## src/rtl/pc_pkg.sv

```systemverilog
// Shared types for the program sequencer: FSM states, loop/one-shot modes
// and the step-operation priority decode.
package pc_pkg;

  typedef enum logic [1:0] {
    ST_IDLE = 2'd0,
    ST_RUN  = 2'd1,
    ST_DONE = 2'd2
  } pc_state_e;

  typedef enum logic [1:0] {
    OP_INC  = 2'd0,
    OP_JMP  = 2'd1,
    OP_CALL = 2'd2,
    OP_RET  = 2'd3
  } pc_op_e;

  localparam logic MODE_LOOP    = 1'b0;
  localparam logic MODE_ONESHOT = 1'b1;

  // Return beats call beats jump; with no request the address increments.
  function automatic pc_op_e pick_op(input logic ret_en, input logic call_en,
                                     input logic jmp_en);
    pc_op_e op;
    if (ret_en) begin
      op = OP_RET;
    end else if (call_en) begin
      op = OP_CALL;
    end else if (jmp_en) begin
      op = OP_JMP;
    end else begin
      op = OP_INC;
    end
    return op;
  endfunction

endpackage

```

## src/rtl/pc_stack.sv

```systemverilog
// Return-address LIFO. Pushes when full and pops when empty are ignored;
// the owner decides what an overflow/underflow means.
module pc_stack
  import pc_pkg::*;
#(
  parameter int ADDR_WIDTH  = 15,
  parameter int STACK_DEPTH = 4
) (
  input  logic                  clk,
  input  logic                  rst,
  input  logic                  push,
  input  logic                  pop,
  input  logic [ADDR_WIDTH-1:0] push_data,
  output logic [ADDR_WIDTH-1:0] top,
  output logic                  full,
  output logic                  empty
);

  localparam int CNT_W = $clog2(STACK_DEPTH + 1);

  logic [CNT_W-1:0]      count_q, count_d;
  logic [ADDR_WIDTH-1:0] mem_q [STACK_DEPTH];
  logic [ADDR_WIDTH-1:0] mem_d [STACK_DEPTH];
  logic [ADDR_WIDTH-1:0] top_s;
  logic                  full_s, empty_s;

  assign full_s  = (count_q == CNT_W'(STACK_DEPTH));
  assign empty_s = (count_q == {CNT_W{1'b0}});

  // Next-state of the entry array and fill count, plus top-of-stack select.
  always_comb begin
    count_d = count_q;
    mem_d   = mem_q;
    top_s   = {ADDR_WIDTH{1'b0}};
    for (int i = 0; i < STACK_DEPTH; i++) begin
      top_s = (count_q == CNT_W'(i + 1)) ? mem_q[i] : top_s;
    end
    if (push && !full_s) begin
      for (int i = 0; i < STACK_DEPTH; i++) begin
        mem_d[i] = (count_q == CNT_W'(i)) ? push_data : mem_q[i];
      end
      count_d = count_q + CNT_W'(1);
    end else if (pop && !empty_s) begin
      count_d = count_q - CNT_W'(1);
    end else begin
      count_d = count_q;
    end
  end

  // Stack storage and fill count.
  always_ff @(posedge clk or posedge rst) begin
    if (rst) begin
      count_q <= {CNT_W{1'b0}};
      for (int i = 0; i < STACK_DEPTH; i++) begin
        mem_q[i] <= {ADDR_WIDTH{1'b0}};
      end
    end else begin
      count_q <= count_d;
      mem_q   <= mem_d;
    end
  end

  assign top   = top_s;
  assign full  = full_s;
  assign empty = empty_s;

endmodule

```

## src/rtl/program_sequencer.sv

```systemverilog
// Program address sequencer: steps through a program body on byte-boundary
// strobes with loop/one-shot ends, jumps, calls and returns.
module program_sequencer
  import pc_pkg::*;
#(
  parameter int ADDR_WIDTH  = 15,
  parameter int STACK_DEPTH = 4
) (
  input  logic                  clk,
  input  logic                  rst,
  input  logic                  stepTick,
  input  logic                  pcEn,
  input  logic                  mode,
  input  logic [ADDR_WIDTH-1:0] loopStart,
  input  logic [ADDR_WIDTH-1:0] loopEnd,
  input  logic                  jmpEn,
  input  logic                  callEn,
  input  logic                  retEn,
  input  logic [ADDR_WIDTH-1:0] targetAddr,
  output logic [ADDR_WIDTH-1:0] memAddr,
  output logic                  wrapPulse,
  output logic                  done,
  output logic                  stackErr
);

  localparam logic [ADDR_WIDTH-1:0] ADDR_MAX = {ADDR_WIDTH{1'b1}};

  pc_state_e             state_q, state_d;
  logic [ADDR_WIDTH-1:0] mem_addr_q, addr_d;
  logic                  wrap_pulse_q, wrap_d;
  logic                  done_q, done_d;
  logic                  stack_err_q, err_d;

  logic                  step_s;
  logic                  stk_push_s, stk_pop_s;
  logic [ADDR_WIDTH-1:0] push_data_s, stk_top_s;
  logic                  stk_full_s, stk_empty_s;

  assign step_s      = stepTick & pcEn;
  assign push_data_s = mem_addr_q + ADDR_WIDTH'(1);

  pc_stack #(
    .ADDR_WIDTH (ADDR_WIDTH),
    .STACK_DEPTH(STACK_DEPTH)
  ) u_stack (
    .clk      (clk),
    .rst      (rst),
    .push     (stk_push_s),
    .pop      (stk_pop_s),
    .push_data(push_data_s),
    .top      (stk_top_s),
    .full     (stk_full_s),
    .empty    (stk_empty_s)
  );

  // FSM next state, next address and stack requests for the current step.
  always_comb begin
    state_d    = state_q;
    addr_d     = mem_addr_q;
    wrap_d     = 1'b0;
    err_d      = stack_err_q;
    stk_push_s = 1'b0;
    stk_pop_s  = 1'b0;
    case (state_q)
      ST_IDLE: state_d = pcEn ? ST_RUN : ST_IDLE;
      ST_RUN: begin
        if (step_s) begin
          case (pick_op(retEn, callEn, jmpEn))
            OP_RET: begin
              if (stk_empty_s) begin
                err_d = 1'b1;
              end else begin
                stk_pop_s = 1'b1;
                addr_d    = stk_top_s;
              end
            end
            OP_CALL: begin
              if (stk_full_s) begin
                err_d = 1'b1;
              end else begin
                stk_push_s = 1'b1;
                addr_d     = targetAddr;
              end
            end
            OP_JMP: addr_d = targetAddr;
            OP_INC: begin
              // loopEnd takes precedence over the natural address rollover.
              if (mem_addr_q == loopEnd) begin
                if (mode == MODE_LOOP) begin
                  addr_d = loopStart;
                  wrap_d = 1'b1;
                end else begin
                  state_d = ST_DONE;
                end
              end else if (mem_addr_q == ADDR_MAX) begin
                addr_d = {ADDR_WIDTH{1'b0}};
                wrap_d = 1'b1;
              end else begin
                addr_d = push_data_s;
              end
            end
            default: addr_d = mem_addr_q;
          endcase
        end else begin
          addr_d = mem_addr_q;
        end
      end
      ST_DONE: state_d = pcEn ? ST_DONE : ST_IDLE;
      default: state_d = ST_IDLE;
    endcase
    done_d = (state_d == ST_DONE);
  end

  // Sequencer state and registered outputs.
  always_ff @(posedge clk or posedge rst) begin
    if (rst) begin
      state_q      <= ST_IDLE;
      mem_addr_q   <= {ADDR_WIDTH{1'b0}};
      wrap_pulse_q <= 1'b0;
      done_q       <= 1'b0;
      stack_err_q  <= 1'b0;
    end else begin
      state_q      <= state_d;
      mem_addr_q   <= addr_d;
      wrap_pulse_q <= wrap_d;
      done_q       <= done_d;
      stack_err_q  <= err_d;
    end
  end

  assign memAddr   = mem_addr_q;
  assign wrapPulse = wrap_pulse_q;
  assign done      = done_q;
  assign stackErr  = stack_err_q;

endmodule

```

## config.mk

```make
export PLATFORM = asap7
export DESIGN_NAME = program_sequencer
export DESIGN_NICKNAME = d
export VERILOG_FILES = /design/src/rtl/pc_pkg.sv /design/src/rtl/pc_stack.sv /design/src/rtl/program_sequencer.sv
export SDC_FILE = /design/constraint.sdc
export NUM_CORES = 1
export LEC_CHECK = 0
export ABC_CLOCK_PERIOD_IN_PS = 318
export BUFFER_PORTS_ARGS = -buffer_cell BUFx2_ASAP7_75t_R
export CORE_ASPECT_RATIO = 1.75
export CORE_MARGIN = 1
export CORE_UTILIZATION = 45
export CORNER = TC
export CTS_CLUSTER_DIAMETER = 10
export DETAILED_ROUTE_END_ITERATION = 10
export PLACE_DENSITY = 0.75
export RECOVER_POWER = 100
export SLEW_MARGIN = 0
export SYNTH_ARGS = -nofsm -noshare
export SYNTH_HDL_FRONTEND = slang
export SYNTH_SLANG_ARGS = --single-unit
export TNS_END_PERCENT = 1
```

## constraint.sdc

```tcl
# times in ps, capacitances in fF
create_clock -name clk -period 318 [get_ports clk]
set_input_delay 63.6 -clock clk [delete_from_list [all_inputs] [get_ports clk]]
set_output_delay 63.6 -clock clk [all_outputs]
set_load 5 [all_outputs]
```

==> results of run 1 <==
## layout by cell type (no fill, tap or decap), types with 27 or more instances in the layout
cell type / instances
DFFASRHQNx1: 82
OA21x2: 34
AO21x1: 70
NAND2x1: 48
TIEHIx1: 82
NOR2x1: 46
BUFx2: 86
AND2x2: 27
BUFx3: 40
INVx1: 55
## per-layer routing
layer,global-route usage,wire [microns],vias to the layer above
M4,0.0181,117,43
M6,0,0,0
M5,0.0292,53,0
M3,0.213,961,309
M2,0.179,529,3139
M1,-,-,2113
M7,0,0,-
## power by group through the flow
stage / registers, W / clock network (W) / logic (W)
global placement: 0.000640 / 0 / 0.000943
finish: 0.000631 / 0.000196 / 0.000980
floorplan: 0.000633 / 0 / 0.000755
CTS: 0.000632 / 0.000197 / 0.000977
detailed placement: 0.000643 / 0 / 0.000950
global route: 0.000639 / 0.000207 / 0.00102
## per-stage QoR
| stage | setup TNS, ps | cell area (sq um) | utilization | instances |
|---|---|---|---|---|
| finish | -55.8 | 91.7 | 0.567 | 858 |
| global route | -119 | 91.7 | 0.567 | 858 |
| CTS | -1.95 | 91.4 | 0.565 | 853 |
| detailed placement | -182 | 89.0 | 0.550 | 833 |
| global placement | -125 | 89.0 | 0.550 | 833 |
| floorplan | -60.1 | 77.9 | - | 619 |
## logic make-up after synthesis
kind of cell	share of synthesized area
and+or+nand+nor	0.212
AOI/OAI and AO/OA	0.240
buffers and inverters	0.0731
DFF	0.418
xor gates and xnor gates	0.0568
other	0.000588
## cell usage after synthesis (11+ instances only)
cell type,number,area (sq um)
NAND2x1,48,4.20
AO21x1,70,6.12
OR2x2,12,1.05
OA21x2,34,3.47
OA211x2,11,1.28
AND2x2,27,2.36
BUFx2,21,1.53
INVx1,55,2.41
DFFASRHQNx1,82,31.1
NOR2x1,47,4.11
OR3x1,18,1.57
XNOR2x2,21,3.37
OR4x1,11,1.12
## what timing repair did
| action | 4_1_cts | 5_1_grt |
|---|---|---|
| cloned | 0 | 1 |
| hold endpoints to repair | 0 | 0 |
| pin swaps | 4 | 4 |
| resized for setup | 1 | 6 |
| endpoints found under the setup margin | 16 | 31 |
| setup buffers | 6 | 4 |
## flip-flops by register name, summed over array words and instances (netlist names)
name / cells
done: 1
memAddr: 15
stackErr: 1
state_q: 1
u_stack.count_q: 3
u_stack.mem_q: 60
wrapPulse: 1
## area by class of cell
cell class | count | area, sq um
inverters | 56 | 2.48
clock buffers | 13 | 1.65
well taps | 124 | 3.62
fillers | 822 | 70.1
clock inverters | 1 | 0.0875
repair buffers | 136 | 11.2
multi-input cells | 364 | 38.0
flip-flops and latches | 82 | 31.1
tie cells | 82 | 3.59
## worst max-delay path, cell delays in order, from the launching register on
cell         delay, ps
DFFASRHQNx1         73
XNOR2x2             43
OR4x1               32
OR4x1               52
BUFx3               28
OAI21x1             17
BUFx3               31
AO221x1             31
## worst paths after layout
check	depth (start not counted)	startpoint	endpoint
setup / recovery	7	memAddr[2]$_DFFE_PP0P_	memAddr[10]$_DFFE_PP0P_
hold / removal	3	mode	wrapPulse$_DFF_PP0_
setup reg to reg	7	memAddr[2]$_DFFE_PP0P_	memAddr[10]$_DFFE_PP0P_
hold reg to reg	1	u_stack.mem_q[21]$_DFFE_PP0P_	u_stack.mem_q[21]$_DFFE_PP0P_
max in group asynchronous	3	rst	u_stack.mem_q[40]$_DFFE_PP0P_
min in group asynchronous	2	rst	u_stack.mem_q[3]$_DFFE_PP0P_
==> flow_metrics.env, run 1 <==
export IMPL_outcome="finished with violations"
export IMPL_failed_checks="negative setup slack"
export IMPL_avgSynthCellArea_sq_um=0.138
export IMPL_maxSlewHeadroom=0.340
export IMPL_irDropWorstVdd_mv=9.13
export IMPL_synth_seq_cells=82
export IMPL_firstDrtPassIters=4
export IMPL_dpl_worst_slack_ps=-16.3
export IMPL_crit_fanout=7
export IMPL_hold_viol=0
export IMPL_first_global_vias=5237
export IMPL_detail_route_wl_per_cell_microns=1.94
export IMPL_ant_nets=0
export IMPL_clockRootBuffer="BUFx4"
export IMPL_fp_dieH_microns=19.0
export IMPL_cp_start_kind="flip-flop"
export IMPL_synth_flop_cell="DFFASRHQNx1"
export IMPL_clkTransAtPathRegs_ps=23
export IMPL_switching_share=0.373
export IMPL_rsz0062_at_grt="yes"
export IMPL_fp_coreArea_sq_um=162
export IMPL_synthCells=538
export IMPL_clkPwrFrac=0.108
export IMPL_critPathKind="reg -> reg"
export IMPL_vias_per_cell=6.53
export IMPL_cts_tree="built"
export IMPL_grt_pass1_wl_microns=2610
export IMPL_slew_violations=0
export IMPL_num_rows=62
export IMPL_clk_path_buf_depth=2
export IMPL_hold_path_class="in -> reg"
export IMPL_finalNetCount=784
export IMPL_post_dp_hpwl_microns=1300
export IMPL_power_density_mw_per_mm2=19700
export IMPL_drt_initial_drc_count=118
export IMPL_power_w=0.00181
export IMPL_p_leak_nw=66.2
export IMPL_clock_fmax_mhz=3080
export IMPL_ys_seq_area_frac=0.418
export IMPL_final_period_utilization=1.02
export IMPL_clock_latency_ps=64
export IMPL_r2r_slack_ps=-6
export IMPL_finalSetupViolCount=15
export IMPL_antennaDiodeCount=0
export IMPL_p_int_w=0.00113
export IMPL_drcViolationCount=0
export IMPL_cap_violations=0
export IMPL_holdWs_ps=25.4
export IMPL_grt_max_degree=31
export IMPL_yosysWarnings=1
export IMPL_routed_wl_microns=1660
export IMPL_ys_types=32
export IMPL_fin_worst_skew_ps=4.02
export IMPL_p_switching_w=0.000674
export IMPL_track_usage=0.0913
export IMPL_holdBufCountCts=0
export IMPL_worst_pin_slew_ps=211
export IMPL_setup_ws_ps=-6.26
export IMPL_ios=71
export IMPL_drive_gt1_frac=0.380
export IMPL_cts_buffers=9
export IMPL_routabilityCongestion=0.558
export IMPL_end_kind="flip-flop"
export IMPL_comb_power_share=0.542
export IMPL_htreeDepth=3
export IMPL_post_route_min_period_ps=324
export IMPL_area_growth_syn_to_layout_pct=23.3
export IMPL_clock_sinks=82
export IMPL_netlist_area_sq_um=74.4
export IMPL_dieArea_sq_um=223
export IMPL_numPortBuffers=70
export IMPL_die_x_microns=11.7
export IMPL_synthArstFlopShare=1.00
export IMPL_p_seq_frac=0.349
export IMPL_grt_remaining_overflow=0
export IMPL_via_count=5604
export IMPL_critical_path_required_ps=365
export IMPL_cp_data_arrival_time_ps=371
export IMPL_initial_core_util=0.460
Note: power is estimated with default switching activity, not from simulation.
==> run 2, diff against run 1 <==
--- a/config.mk
+++ b/config.mk
@@ -7,7 +7,7 @@
 export LEC_CHECK = 0
 export ABC_CLOCK_PERIOD_IN_PS = 318
 export BUFFER_PORTS_ARGS = -buffer_cell BUFx2_ASAP7_75t_R
-export CORE_ASPECT_RATIO = 1.75
+export CORE_ASPECT_RATIO = 0.75
 export CORE_MARGIN = 1
 export CORE_UTILIZATION = 45
 export CORNER = TC
@@ -15,6 +15,7 @@
 export DETAILED_ROUTE_END_ITERATION = 10
 export PLACE_DENSITY = 0.75
 export RECOVER_POWER = 100
+export SETUP_SLACK_MARGIN = 10.0
 export SLEW_MARGIN = 0
 export SYNTH_ARGS = -nofsm -noshare
 export SYNTH_HDL_FRONTEND = slang
==> run 2 against run 1 <==
The flow still finishes with violations (negative setup slack). Routed wire length grew 1.3%. Maximum frequency up 1.5%. Sequential share of layout area is 0.34 points higher. Final cell count is 5.1% lower. Non-clock buffer count is the same. Largest power group unchanged.
==> flow_metrics.env, run 2 (same netlist as run 1, synthesis figures left out) <==
export IMPL_clockRootBuffer="BUFx4"
export IMPL_crit_fanout=7
export IMPL_switching_share=0.377
export IMPL_grt_max_degree=63
export IMPL_num_rows=40
export IMPL_ios=71
export IMPL_final_period_utilization=1.00
export IMPL_cts_buffers=9
export IMPL_rsz0062_at_grt="yes"
export IMPL_vias_per_cell=6.95
export IMPL_p_switching_w=0.000687
export IMPL_failed_checks="negative setup slack"
export IMPL_dpl_instance_area_sq_um=88.1
export IMPL_first_global_vias=5134
export IMPL_hold_path_class="in -> reg"
export IMPL_ff_latch_area_sq_um=31.1
export IMPL_cp_start_kind="flip-flop"
export IMPL_drcViolationCount=0
export IMPL_r2r_end="memAddr[10]$_DFFE_PP0P_"
export IMPL_critPathMaxStageDelay_ps=67
export IMPL_grt_remaining_overflow=0
export IMPL_top_register="u_stack.mem_q"
export IMPL_r2r_slack_ps=-1
export IMPL_path_cells="XNOR2x2, OR4x1, OR4x1, BUFx6f, OAI21x1, BUFx6f, NOR2x1, AO221x1"
export IMPL_routed_wl_microns=1680
export IMPL_dieArea_sq_um=221
export IMPL_clkPwrFrac=0.102
export IMPL_ant_nets=0
export IMPL_post_route_min_period_ps=319
export IMPL_worst_r2r_path_depth=8
export IMPL_clock_sinks=82
export IMPL_hold_viol=0
export IMPL_critPathKind="reg -> reg"
export IMPL_drt_initial_drc_count=166
export IMPL_irDropWorstVdd_mv=7.91
export IMPL_power_density_mw_per_mm2=20000
export IMPL_p_seq_frac=0.346
export IMPL_critical_path_required_ps=377
export IMPL_final_cell_mix="DFFASRHQNx1, TIEHIx1, BUFx2"
export IMPL_numPortBuffers=70
export IMPL_min_path_cells=3
export IMPL_p_leak_nw=67.4
export IMPL_cts_tree="built"
export IMPL_reg2reg_from="memAddr[6]$_DFFE_PP0P_"
export IMPL_finalNetCount=784
export IMPL_outcome="finished with violations"
export IMPL_clkTransAtPathRegs_ps=24
export IMPL_nFillCells=774
export IMPL_htreeDepth=3
export IMPL_crit_family="simple AND/OR/NAND/NOR gates"
export IMPL_clk_path_buf_depth=2
export IMPL_worst_pin_slew_ps=283
export IMPL_fin_util=0.568
export IMPL_drive_gt1_frac=0.384
export IMPL_power_w=0.00182
export IMPL_area_growth_syn_to_layout_pct=22.1
export IMPL_post_dp_hpwl_microns=1270
export IMPL_via_count=5658
export IMPL_end_kind="flip-flop"
export IMPL_finalSetupViolCount=5
export IMPL_antennaDiodeCount=0
export IMPL_grt_pass1_wl_microns=2640
export IMPL_die_x_microns=16.8
export IMPL_worst_path_buf_inv=2
export IMPL_hold_start="mode"
export IMPL_multi_input_area_sq_um=38.0
export IMPL_setup_tns_ps=-5.55
export IMPL_firstDrtPassIters=4
export IMPL_cp_data_arrival_time_ps=379
export IMPL_clock_latency_ps=65
export IMPL_clock_fmax_mhz=3130
export IMPL_slew_violations=0
export IMPL_finalInstanceArea_sq_um=90.8
export IMPL_track_usage=0.0918
export IMPL_largest_reg_flops=60
export IMPL_comb_power_share=0.553
export IMPL_maxSlewHeadroom=0.116
export IMPL_setup_ws_ps=-1.49
export IMPL_p_int_w=0.00113
export IMPL_critPathSlowestCell="DFFASRHQNx1"
export IMPL_detail_route_wl_per_cell_microns=2.07
export IMPL_cap_violations=0
export IMPL_fp_coreArea_sq_um=160
export IMPL_holdPathEnd="wrapPulse$_DFF_PP0_"
export IMPL_initial_core_util=0.466
export IMPL_fin_worst_skew_ps=4.06
export IMPL_holdBufCountCts=0
export IMPL_holdWs_ps=23.8
export IMPL_fp_dieH_microns=13.1
export IMPL_routabilityCongestion=0.575
==> run 2: changes by cell type in the layout (fill, tap and decap cells not counted) <==
cell and delta:
OR3x2 +1, BUFx3 -1, BUFx2 -6, INVx3 +2
BUFx6f +7, INVx2 +1, NOR2x2 +2, OR3x1 -1
BUFx10 -1, NOR2x1 -2, INVx4 -1, NAND3x1 +1
INVx1 -1, NAND3x2 -1
==> run 2: worst max path at each step <==
stage          cells past startpoint              startpoint  slack (ps)                 endpoint
3_5_place_dp                       9             loopEnd[13]         -15  memAddr[11]$_DFFE_PP0P_
5_1_grt                            8  memAddr[6]$_DFFE_PP0P_          -7  memAddr[10]$_DFFE_PP0P_
6_report                           8  memAddr[6]$_DFFE_PP0P_          -1  memAddr[10]$_DFFE_PP0P_
3_3_place_gp                       9              loopEnd[9]          -8  memAddr[13]$_DFFE_PP0P_
2_1_floorplan                      8  memAddr[6]$_DFFE_PP0P_         -11   memAddr[4]$_DFFE_PP0P_
4_1_cts                            7  memAddr[0]$_DFFE_PP0P_          -2  memAddr[14]$_DFFE_PP0P_
==> run 2: power by group through the flow <==
stage | clock network, W | registers (W) | logic, W
after CTS | 0.000187 | 0.000628 | 0.000981
after floorplan | 0 | 0.000633 | 0.000755
after global placement | 0 | 0.000635 | 0.000961
after global routing | 0.000196 | 0.000638 | 0.00105
final | 0.000185 | 0.000629 | 0.00101
after detailed placement | 0 | 0.000637 | 0.000972
==> run 2: layer usage <==
layer / vias up / wire length [microns] / part of all wire / GRT usage
M7: - / 0 / 0 / 0
M6: 0 / 0 / 0 / 0
M5: 0 / 38 / 0.023 / 0.0189
M4: 36 / 226 / 0.13 / 0.0281
M3: 407 / 760 / 0.45 / 0.164
M2: 3099 / 657 / 0.39 / 0.242
M1: 2116 / - / - / -
==> run 2: layout make-up <==
class,count,area share
multi-input cells,364,0.419
flip-flops and latches,82,0.342
repair buffers,136,0.129
tie cells,82,0.0395
inverters,56,0.0275
well taps,80,0.0257
clock buffers,12,0.0159
clock inverters,2,0.00161
==> run 2: worst register-to-register path: stages (launching register included) <==
cell and delay [ps]:
DFFASRHQNx1 67, XNOR2x2 39, OR4x1 38, OR4x1 51
BUFx6f 27, OAI21x1 22, BUFx6f 28, NOR2x1 12
AO221x1 31
==> run 2: what timing repair did <==
action | 4_1_cts | 5_1_grt
pin swaps | 23 | 17
setup buffers | 0 | 8
resized for setup | 5 | 11
setup endpoints to repair | 51 | 68
cloned | 1 | 0
==> run 2: per-stage QoR <==
step	std cells	setup slack (ps)
5_1_grt	814	-7.44
6_report	814	-1.49
3_5_place_dp	791	-14.5
3_3_place_gp	791	-8.20
4_1_cts	806	-2.28
2_1_floorplan	619	-11.1
==> run 3, diff against run 2 <==
--- a/config.mk
+++ b/config.mk
@@ -6,7 +6,7 @@
 export NUM_CORES = 1
 export LEC_CHECK = 0
 export ABC_CLOCK_PERIOD_IN_PS = 318
-export BUFFER_PORTS_ARGS = -buffer_cell BUFx2_ASAP7_75t_R
+export BUFFER_PORTS_ARGS = -buffer_cell BUFx4_ASAP7_75t_R
 export CORE_ASPECT_RATIO = 0.75
 export CORE_MARGIN = 1
 export CORE_UTILIZATION = 45
==> run 3 against run 2 <==
The flow still finishes with violations (negative setup slack). Via count fell by 1.2%. First-iteration DRC count shrank 22%. Critical path type unchanged. Sequential power about the same. Final cell count shrank 1.2%. Highest routed layer unchanged. Flip-flop and latch count did not move.
==> flow_metrics.env, run 3 (same netlist as run 1, synthesis figures left out) <==
export IMPL_outcome="finished with violations"
export IMPL_failed_checks="negative setup slack"
export IMPL_wl_m3_microns=750
export IMPL_reg2reg_from="memAddr[1]$_DFFE_PP0P_"
export IMPL_clockRootBuffer="BUFx4"
export IMPL_fp_coreArea_sq_um=160
export IMPL_clk_path_buf_depth=2
export IMPL_die_x_microns=16.8
export IMPL_post_route_min_period_ps=323
export IMPL_post_dp_hpwl_microns=1240
export IMPL_crit_fanout=13
export IMPL_end_kind="flip-flop"
export IMPL_critPathKind="reg -> reg"
export IMPL_num_rows=40
export IMPL_setup_ws_ps=-5.23
export IMPL_fp_dieH_microns=13.1
export IMPL_worst_r2r_path_depth=8
export IMPL_grt_max_degree=64
export IMPL_dieArea_sq_um=221
export IMPL_cp_start_kind="flip-flop"
export IMPL_clock_latency_ps=65
export IMPL_cap_violations=0
export IMPL_cts_tree="built"
export IMPL_drt_initial_drc_count=130
export IMPL_cp_startpoint="memAddr[1]$_DFFE_PP0P_"
export IMPL_routabilityCongestion=0.586
export IMPL_clock_fmax_mhz=3090
export IMPL_detail_route_wl_per_cell_microns=2.07
export IMPL_path_cells="XNOR2x1, OR4x1, OR4x1, BUFx6f, OAI21x1, BUFx6f, NOR2x1, AO221x1"
export IMPL_critical_path_required_ps=378
export IMPL_dpl_instance_area_sq_um=89.5
export IMPL_grt_pass1_wl_microns=2600
export IMPL_p_leak_nw=68.2
export IMPL_irDropWorstVdd_mv=8.05
export IMPL_top_register="u_stack.mem_q"
export IMPL_finalInstanceArea_sq_um=91.6
export IMPL_firstDrtPassIters=4
export IMPL_first_global_vias=5115
export IMPL_grt_remaining_overflow=0
export IMPL_hold_path_class="in -> reg"
export IMPL_drive_gt1_frac=0.376
export IMPL_numPortBuffers=70
export IMPL_critPathSlowestCell="DFFASRHQNx1"
export IMPL_rsz0062_at_grt="yes"
export IMPL_finalSetupViolCount=10
export IMPL_drcViolationCount=0
export IMPL_worst_pin_slew_ps=299
export IMPL_via_count=5588
export IMPL_slew_violations=0
export IMPL_hold_viol=0
export IMPL_maxSlewHeadroom=0.0662
export IMPL_fin_worst_skew_ps=3.87
export IMPL_ios=71
export IMPL_track_usage=0.0901
export IMPL_final_cell_mix="DFFASRHQNx1, TIEHIx1, BUFx4"
export IMPL_vias_per_cell=6.95
export IMPL_endpoint="memAddr[14]$_DFFE_PP0P_"
export IMPL_cts_buffers=9
export IMPL_area_growth_syn_to_layout_pct=23.1
export IMPL_clkTransAtPathRegs_ps=24
export IMPL_min_path_cells=3
export IMPL_htreeDepth=3
export IMPL_wl_m4_microns=226
export IMPL_r2r_slack_ps=-5
export IMPL_clock_sinks=82
export IMPL_r2r_end="memAddr[14]$_DFFE_PP0P_"
export IMPL_finalNetCount=772
export IMPL_setup_tns_ps=-30.9
export IMPL_largest_reg_flops=60
export IMPL_holdBufCountCts=0
export IMPL_antennaDiodeCount=0
export IMPL_top_layer="M5"
export IMPL_initial_core_util=0.466
export IMPL_critPathMaxStageDelay_ps=74
export IMPL_wl_m2_microns=646
export IMPL_routed_wl_microns=1660
export IMPL_cp_data_arrival_time_ps=383
export IMPL_ant_nets=0
export IMPL_final_period_utilization=1.02
export IMPL_power_density_mw_per_mm2=20000
-- run 3: cell count changes in the layout (fill, tap and decap cells not counted), sizes merged --
cell / before / now
INV: 58 / 59
BUF: 148 / 137
-- run 3: area by class of cell --
type,count,area [sq um]
clock inverters,3,0.248
fillers,813,68.2
clock buffers,13,1.47
inverters,56,2.51
repair buffers,124,12.3
multi-input cells,364,38.0
tie cells,82,3.59
flip-flops and latches,82,31.1
well taps,80,2.33
-- run 3: worst min path at each step --
stage                                       start                             to  slack [ps]
floorplan           u_stack.mem_q[18]$_DFFE_PP0P_  u_stack.mem_q[18]$_DFFE_PP0P_          54
global placement    u_stack.mem_q[19]$_DFFE_PP0P_  u_stack.mem_q[19]$_DFFE_PP0P_          55
detailed placement  u_stack.mem_q[19]$_DFFE_PP0P_  u_stack.mem_q[19]$_DFFE_PP0P_          57
CTS                                           rst  u_stack.mem_q[59]$_DFFE_PP0P_          19
global route                                 mode            wrapPulse$_DFF_PP0_          24
finish                                       mode            wrapPulse$_DFF_PP0_          27
-- run 3: what timing repair did --
action,CTS,global route
setup buffers,3,0
setup endpoints to repair,43,43
gates cloned,1,0
resized for setup,7,11
pin swaps,23,14
-- run 3: power breakdown --
part	switching (W)	internal [W]	leakage (nW)
registers	0.000110	0.000519	15.4
clock network	0.000105	0.0000878	2.11
logic	0.000472	0.000538	50.7
-- run 3: critical path: cells and delay by family (launching register included) --
kind	cells	cell delay, ps
flip-flops	1	74
XOR/XNOR	1	29
AO/OA/AOI/OAI	2	47
buffers and inverters	2	56
AND/OR/NAND/NOR	3	107
-- run 3: routing by layer --
layer / up-vias / global-route usage
M7: - / 0
M2: 3047 / 0.232
M4: 37 / 0.0295
M5: 0 / 0.0208
M1: 2093 / -
M6: 0 / 0
M3: 411 / 0.163
-- run 3: metrics by stage --
step           setup slack [ps]  utilization  cells  power (W)  hold WS [ps]
2_1_floorplan             -11.1            -    619    0.00139          54.0
3_3_place_gp              -17.4        0.560    784    0.00162          55.4
3_5_place_dp              -18.9        0.560    784    0.00163          56.7
4_1_cts                   -1.02        0.575    804    0.00183          19.4
5_1_grt                   -12.6        0.573    804    0.00189          23.9
6_report                  -5.23        0.573    804    0.00183          27.2
